**src/rtl/fp_multiplier_pipe.sv**
```systemverilog
// Three-stage pipelined floating-point multiplier with RNE rounding, flush-to-zero,
// special-value handling and a valid/ready handshake on both sides.
module fp_multiplier_pipe #(
  parameter int floatsize     = 32,
  parameter int exponentsize  = 8,
  parameter int exponent_bias = 2**(exponentsize-1)-1
) (
  input  logic                 clk,
  input  logic                 rst_n,
  input  logic                 in_valid,
  output logic                 in_ready,
  input  logic [floatsize-1:0] argumenta,
  input  logic [floatsize-1:0] argumentb,
  output logic                 out_valid,
  input  logic                 out_ready,
  output logic [floatsize-1:0] out,
  output logic                 overflow,
  output logic                 underflow
);

  localparam int SIG_W  = floatsize - exponentsize - 1;
  localparam int MAN_W  = SIG_W + 1;
  localparam int PROD_W = 2 * MAN_W;
  localparam int EXP_W  = exponentsize + 2;
  localparam logic [exponentsize-1:0] EXP_ONES = '1;
  localparam logic [floatsize-1:0]    QNAN     = {1'b0, EXP_ONES, 1'b1, {(SIG_W-1){1'b0}}};

  typedef enum logic [1:0] {CLS_NORM, CLS_ZERO, CLS_INF, CLS_NAN} cls_t;

  function automatic logic [SIG_W:0] round_rne(input logic [SIG_W-1:0] sig,
                                               input logic guard, input logic sticky);
    return {1'b0, sig} + {{SIG_W{1'b0}}, guard & (sticky | sig[0])};
  endfunction

  // Returns {overflow, underflow, word}; no denormal results are produced.
  function automatic logic [floatsize+1:0] saturate(input logic sign,
                                                    input logic signed [EXP_W-1:0] e,
                                                    input logic [SIG_W-1:0] sig);
    if (!e[EXP_W-1] && (e[EXP_W-2:0] >= {1'b0, EXP_ONES}))
      return {2'b10, sign, EXP_ONES, {SIG_W{1'b0}}};
    if (e[EXP_W-1] || (e == '0))
      return {2'b01, sign, {(floatsize-1){1'b0}}};
    return {2'b00, sign, e[exponentsize-1:0], sig};
  endfunction

  logic advance;
  logic vld_p0, vld_p1, vld_p2;

  assign advance   = !vld_p2 || out_ready;
  assign in_ready  = advance;
  assign out_valid = vld_p2;

  // Stage 1: unpack and classify
  logic [exponentsize-1:0] exp_a, exp_b;
  logic [SIG_W-1:0]        frac_a, frac_b;
  logic                    zero_a, zero_b, inf_a, inf_b, nan_a, nan_b;
  logic signed [EXP_W-1:0] exp_sum;
  cls_t                    cls_in;

  assign exp_a  = argumenta[floatsize-2 -: exponentsize];
  assign exp_b  = argumentb[floatsize-2 -: exponentsize];
  assign frac_a = argumenta[SIG_W-1:0];
  assign frac_b = argumentb[SIG_W-1:0];
  assign zero_a = (exp_a == '0);
  assign zero_b = (exp_b == '0);
  assign inf_a  = (exp_a == EXP_ONES) && (frac_a == '0);
  assign inf_b  = (exp_b == EXP_ONES) && (frac_b == '0);
  assign nan_a  = (exp_a == EXP_ONES) && (frac_a != '0);
  assign nan_b  = (exp_b == EXP_ONES) && (frac_b != '0);
  assign exp_sum = $signed({2'b00, exp_a}) + $signed({2'b00, exp_b})
                 - $signed(EXP_W'(exponent_bias));

  always_comb begin
    cls_in = CLS_NORM;
    if (nan_a || nan_b || (inf_a && zero_b) || (inf_b && zero_a)) cls_in = CLS_NAN;
    else if (inf_a || inf_b)                                         cls_in = CLS_INF;
    else if (zero_a || zero_b)                                       cls_in = CLS_ZERO;
  end

  logic                    sign_p0, sign_p1;
  cls_t                    cls_p0, cls_p1;
  logic signed [EXP_W-1:0] exp_p0, exp_p1;
  logic [MAN_W-1:0]        man_a_p0, man_b_p0;
  logic [PROD_W-1:0]       prod_p1;

  always_ff @(posedge clk) begin
    if (advance) begin
      sign_p0  <= argumenta[floatsize-1] ^ argumentb[floatsize-1];
      cls_p0   <= cls_in;
      exp_p0   <= exp_sum;
      man_a_p0 <= {1'b1, frac_a};
      man_b_p0 <= {1'b1, frac_b};
      // Stage 2: significand product
      sign_p1  <= sign_p0;
      cls_p1   <= cls_p0;
      exp_p1   <= exp_p0;
      prod_p1  <= PROD_W'(man_a_p0) * PROD_W'(man_b_p0);
    end
  end

  // Stage 3: normalise, round, pack
  logic [PROD_W-2:0]       norm;
  logic signed [EXP_W-1:0] exp_n, exp_r;
  logic [SIG_W:0]          rnd;
  logic [floatsize+1:0]    sat_word;
  logic [floatsize-1:0]    res_word;
  logic                    res_ovf, res_unf;

  // norm drops the leading one, so its top bits are the fraction proper.
  assign norm     = prod_p1[PROD_W-1] ? prod_p1[PROD_W-2:0] : {prod_p1[PROD_W-3:0], 1'b0};
  assign exp_n    = exp_p1 + $signed(EXP_W'(prod_p1[PROD_W-1]));
  assign rnd      = round_rne(norm[PROD_W-2 -: SIG_W], norm[PROD_W-2-SIG_W],
                              |norm[PROD_W-3-SIG_W:0]);
  assign exp_r    = exp_n + $signed(EXP_W'(rnd[SIG_W]));
  assign sat_word = saturate(sign_p1, exp_r, rnd[SIG_W-1:0]);

  always_comb begin
    res_word = sat_word[floatsize-1:0];
    res_ovf  = sat_word[floatsize+1];
    res_unf  = sat_word[floatsize];
    case (cls_p1)
      CLS_NAN: begin
        res_word = QNAN;
        res_ovf  = 1'b0;
        res_unf  = 1'b0;
      end
      CLS_INF: begin
        res_word = {sign_p1, EXP_ONES, {SIG_W{1'b0}}};
        res_ovf  = 1'b0;
        res_unf  = 1'b0;
      end
      CLS_ZERO: begin
        res_word = {sign_p1, {(floatsize-1){1'b0}}};
        res_ovf  = 1'b0;
        res_unf  = 1'b0;
      end
      default: ;
    endcase
  end

  always_ff @(posedge clk or negedge rst_n) begin
    if (!rst_n) begin
      vld_p0    <= 1'b0;
      vld_p1    <= 1'b0;
      vld_p2    <= 1'b0;
      out       <= '0;
      overflow  <= 1'b0;
      underflow <= 1'b0;
    end else if (advance) begin
      vld_p0    <= in_valid;
      vld_p1    <= vld_p0;
      vld_p2    <= vld_p1;
      out       <= res_word;
      overflow  <= res_ovf;
      underflow <= res_unf;
    end
  end

endmodule

```
**config.mk**
```make
export PLATFORM = ihp-sg13g2
export DESIGN_NAME = fp_multiplier_pipe
export DESIGN_NICKNAME = d
export VERILOG_FILES = /design/src/rtl/fp_multiplier_pipe.sv
export SDC_FILE = /design/constraint.sdc
export NUM_CORES = 2
export LEC_CHECK = 0
export BUFFER_PORTS_ARGS = -buffer_cell sg13g2_buf_1
export CORE_MARGIN = 20
export CORE_UTILIZATION = 37
export DETAILED_ROUTE_END_ITERATION = 10
export MAX_ROUTING_LAYER = Metal4
export PLACE_DENSITY_LB_ADDON = 0.2
export SYNTH_ARGS = -nofsm -noshare
export SYNTH_HDL_FRONTEND = slang
export SYNTH_SLANG_ARGS = --single-unit
```
**constraint.sdc**
```tcl
create_clock -name clk -period 5.75 [get_ports clk]
set_clock_uncertainty 0.1 [all_clocks]
set_input_delay 0.2875 -clock clk [delete_from_list [all_inputs] [get_ports clk]]
set_output_delay 0.2875 -clock clk [all_outputs]
set_load 0.05 [all_outputs]
```
# After elaboration in Yosys (flattened, before gate mapping)
# Index checks and enable logic that the tools add are counted.
# totals
reg_bits	157
input_bits	68
out_inout_bits	36
elab_cells	70
# op_classes
n_addsub	5
n_mul	1
magnitude_cmp	1
eq_ne	5
muxes	13
bitwise	3
n_reduce_logical	26
# ops
operator	n
2-to-1 mux 34 bit	4
case mux 32 bit (3 select lines)	1
multiplier 24 x 24 -> 48 bit	1
2-to-1 mux 47 bit	1
zero test 23 bit	2
nonzero test 23 bit	2
adder 23 x 1 -> 24 bit	1
OR reduction 23 bit	1
adder 10 x 2 -> 10 bit	2
equality test 8 bit (second input constant)	2
zero test 8 bit	2
zero test 10 bit	1
subtractor 9 x 7 -> 10 bit (second input constant)	1
adder 8 x 8 -> 9 bit	1
greater-or-equal comparator 9 x 8 -> 1 bit (second input constant)	1
logical AND 1 bit	7
logical OR 1 bit	7
2-to-1 mux 1 bit	7
equality test 2 bit (second input constant)	2
OR reduction 3 bit	1
equality test 2 x 1 -> 1 bit (second input constant)	1
zero test 1 bit	2
OR reduction 2 bit	1
AND 1 bit	1
other kinds (2)	2

# Longest topological paths before layout
# depth
ltp_word	13
ltp_mapped	42
mapped_depth_nobuf	30

# Worst setup path after synthesis
# Ideal clock, no wire load.
# synth_timing
kind	register -> register
start	reg prod_p1[23]
end	reg out[10]
setup_time_ns	0.118
arrival_time_ns	4.016
required_time_ns	5.532
slack_ns	1.516
stages_incl_launch_ff	43
n_path_buf	14
synth_period_minus_slack_ns	4.234
path_cell_list	dfrbpq_1 > buf_2 > and2_1 > buf_4 > nand2_1 > a21oi_1 > and2_1 > buf_2 > and3_1 > buf_2 > and3_1 > buf_4 > and2_1 > buf_2 > and3_1 > buf_4 > nand3_1 > buf_2 > (+7 left out) > nor2_1 > and2_1 > buf_2 > nand3_1 > buf_1 > nor2_2 > nand3_1 > mux2_1 > nand2b_1 > o21ai_1 > inv_1 > nor3_1 > buf_4 > nand3_1 > buf_4 > buf_8 > nor3_1 > a21o_1
# synth_via
elab_chain_cells	12
word_cells_on_any_way	17
cone_classes	2 x add/sub; 1 x order compare; 8 x mux; 2 x bitwise; 4 x reduce/logical
# synth_rtl
item	line_no	text
start: declaration	84	logic [PROD_W-1:0] prod_p1;
start signal: assignment	97	prod_p1 <= PROD_W'(man_a_p0) * PROD_W'(man_b_p0);
2-to-1 mux 47 bit *	110	assign norm = prod_p1[PROD_W-1] ? prod_p1[PROD_W-2:0] : {prod_p1[PROD_W-3:0], 1'b0};
bitwise OR 1 bit	32	return {1'b0, sig} + {{SIG_W{1'b0}}, guard & (sticky | sig[0])};
AND 1 bit	32	
adder 23 x 1 -> 24 bit *	32	
branches (longest 6 deep; another with adder 10 x 2 -> 10 bit)	n/a	
2-to-1 mux 34 bit *	41	if (e[EXP_W-1] || (e == '0))
case mux 32 bit (3 select lines) *	121	case (cls_p1)
end signal: assignment	153	out <= res_word;
end: declaration	16	output logic [floatsize-1:0] out,
# Mark *: on every way between the ends. The select of a mux whose other input is x is not followed.
# A chain may end at the register's enable or synchronous reset.

# Worst setup path after layout
# layout_timing
start	reg man_b_p0[6]
end	reg prod_p1[45]
# layout_via
elab_chain_cells	1
# layout_rtl
item	line_no	text
start: declaration	83	logic [MAN_W-1:0] man_a_p0, man_b_p0;
start signal: assignment	92	man_b_p0 <= {1'b1, frac_b};
multiplier 24 x 24 -> 48 bit	97	
# Every way passes these cells.

==> metrics.md <==
| Metric | Value |
|---|---|
| Die Area | about 220000 um2 |
| Critical path type | register to register |
| CP endpoint kind | register |
| Yosys reg bits | roughly 160 |
| CTS tree | built |
| Row cnt | roughly 110 |
| GR Overflow Total | 0 |
| Slew Limit Fails | 0 |
| Status | finished with violations |
| ANT cells | 0 |
| Nets@finish | 6153 |
| Worst Hold Path Cells | 3 |
| Clk sinks | 157 |
| Vias in the first global route | 37150 |
| Initial antenna violation count | 0 |
| Failing checks | fanout limit |
| Clock root cell | buf_16 |
| Largest net degree at the start of global routing | 17 |
| Max-fanout violation count | 1 |
| Synth Cell Area | 66500 um2 |
| RSZ-0062 raised after global routing | true |
| Final hold violations | 0 |
| DR iter-0 viols | 2140 |
| Die Span X | roughly 460 um |
| Cell count after synthesis | slightly below 6000 |
| Worst-margin pin slew | 0.773 ns |
| Worst setup margin | 0.439 ns |
| Clock transition at path regs | 0.03 ns |
| Skew-Pair Late Insertion Delay | 0.32 ns |
| Antenna Nets Post-Route | 0 |
| WP data arrival | 5.40 ns |
| Placed cell area | roughly 65000 um2 |
| Port-buffer cells | approximately 100 |
| CP Data Required Time | roughly 5.8 ns |
| Fmax | between 0.15 and 0.2 GHz |
| Largest stage delay on the critical path | 0.24 ns |
| Synth top area share | 16.7% |
| Share of post-route cells with drive strength above 1 | 3.01% |
| Synth Warn # | 1 |
| First-pass GRT wire length | 251000 um |
| Area contributors post-synth | xnor2_1 17%, dfrbpq_1 12%, nand2_1 10% |
| Starting density of the core | 37.4% |
| Avg Inst Size Synth | ~11 um2 |
| TritonCTS buffer count | 49 |
| Count of final setup violators | 0 |
| GPL Wtd Cong | 0.648 |
| Slew margin rel. | roughly 69% |
| Max cap viols | 0 |
| DP Worst Slack | 0.121 ns |
| Crit-path slowest cell | dfrbpq_1 |
| Synth-to-Final Area Change | 1.62% |
| Area leader, netlist | xnor2_1 |
| Critical Path Fanout Max | 8 |
| Drc violations | 0 |
| Minimum clock period after layout | 5.31 ns |
| Register area share after synthesis | between 10 and 15% |
| Hold Path Class | input pin to register |
| Crit path launch type | register |
| H-tree depth | 5 |
| Library cell appearing most often on the critical path | o21ai_1 |
| Total Routing Usage GR | 13.5% |
| Core ar. | 178000 um2 |
| HPWL after detailed placement | about 140000 um |
| DR WL/cell | 27.3 um |
| Drt first pass iters | 5 |
| Fin Hold WS | 0.0530 ns |
| Clk buf depth | 3 |
| Vias | between 30000 and 40000 |
| Final design instance area without fill | 67600 um2 |
| Worst reg-to-reg path cell count | 36 |
| Yosys cell types | 39 |
| Crit share post-route | 92.4% |
| Die Y | 464 um |
| N_taps | 0 |
| I/O pin count | 104 |
| Core Util, Final | 38.0% |
| Total routed wirelength | 166000 um |
| Synth Flop Type | dfrbpq_1 |
| Via density | between 6 and 7 |
-- flip-flops by register name, indices dropped and copies added, names as in the netlist, 2 cells and up --
name and flops:
prod_p1 48, out 32, exp_p0 10, exp_p1 10, man_a_p0 23, cls_p0 2, man_b_p0 23, cls_p1 2
-- cell families (layout without fill, tap and decap cells) --
kind of cell    count (synthesis)  after routing  synth area share [%]
xor+xnor                     1032           1032                  22.5
flops                         157            157                  11.6
buf+inv                       798            862                  12.1
simple gates                 2399           2399                  30.1
mux                            79             79                  2.19
other cells                     1            120                0.0109
compound gates               1437           1437                  21.5
-- timing repair --
item	CTS	global route
hold buffers	8	0
setup endpoints to repair	0	14
gates resized for setup	0	32
hold endpoints to repair	7	0
setup buffers	0	58
-- stage by stage --
step	std cells	TNS, ns
floorplan	6022	0
global placement	5968	0
detailed placement	5968	0
CTS	6028	0
global route	6086	-0.0253
finish	6086	0
-- synth_stat cells, types with 129 or more instances --
| cell type | number |
|---|---|
| a21o_1 | 151 |
| a21oi_1 | 408 |
| a22oi_1 | 181 |
| and2_1 | 180 |
| buf_1 | 323 |
| buf_2 | 136 |
| dfrbpq_1 | 157 |
| inv_1 | 149 |
| nand2_1 | 955 |
| nand3_1 | 143 |
| nor2_1 | 427 |
| o21ai_1 | 623 |
| or2_1 | 129 |
| xnor2_1 | 767 |
| xor2_1 | 265 |
-- worst paths after layout --
check                                       from                     end  slack [ns]
setup / recovery           man_b_p0[6]$_DFFE_PP_   prod_p1[45]$_DFFE_PP_        0.44
hold reg to reg            prod_p1[16]$_DFFE_PP_   prod_p1[16]$_DFFE_PP_        0.18
min in group asynchronous                  rst_n     out[31]$_DFFE_PN0P_        0.19
setup reg to reg           man_b_p0[6]$_DFFE_PP_   prod_p1[45]$_DFFE_PP_        0.44
max in group asynchronous                  rst_n      out[9]$_DFFE_PN0P_        4.88
hold / removal                     argumenta[19]  man_a_p0[19]$_DFFE_PP_        0.05
-- layout make-up --
cell class / instances / area, um2
Clock inverter: 3 / 16.3
Inverter: 153 / 840
Fill cell: 12085 / 110000
Clock buffer: 49 / 2220
Sequential cell: 157 / 7700
Timing Repair Buffer: 657 / 5100
Tie cell: 120 / 871
Multi-Input combinational cell: 4947 / 50800
-- worst max-delay path: cells and delay by family, from the launching register on --
| kind | cells | cell delay, ns |
|---|---|---|
| compound gates | 11 | 1.27 |
| xor+xnor | 9 | 1.43 |
| flops | 1 | 0.24 |
| simple gates | 9 | 1.02 |
| buf+inv | 7 | 1.11 |
-- cell usage in the layout, fill, tap and decap left out, types with 5 or more instances in the layout --
cell and n:
a21o_1 151, nor3_1 89, mux2_1 78, a21oi_1 406, a221oi_1 61, nor2_1 425, nor2_2 5, buf_16 49
tiehi 120, or2_1 129, nand4_1 124, nand2_2 15, nor2b_1 83, nor4_1 49, dlygate4sd3_1 8, buf_4 6
o21ai_1 623, nand3_1 143, or3_1 22, and2_1 179, nand2b_1 103, and4_1 18, buf_8 5, xnor2_1 767
dfrbpq_1 153, inv_1 152, a22oi_1 181, or4_1 6, a21oi_2 14, nand2_1 953, xor2_1 265, nand3b_1 24
buf_1 563, buf_2 75, and3_1 27
-- layer usage --
layer | GRT usage, % | routed length, um
Metal2 | 22.8 | 82300
Metal3 | 16.5 | 77100
Metal4 | 0.329 | 7010
Metal5 | - | 0
Power is left out: the tool's default activity adds up to more than one toggle a clock period on the data nets, which glitch-free logic cannot reach.
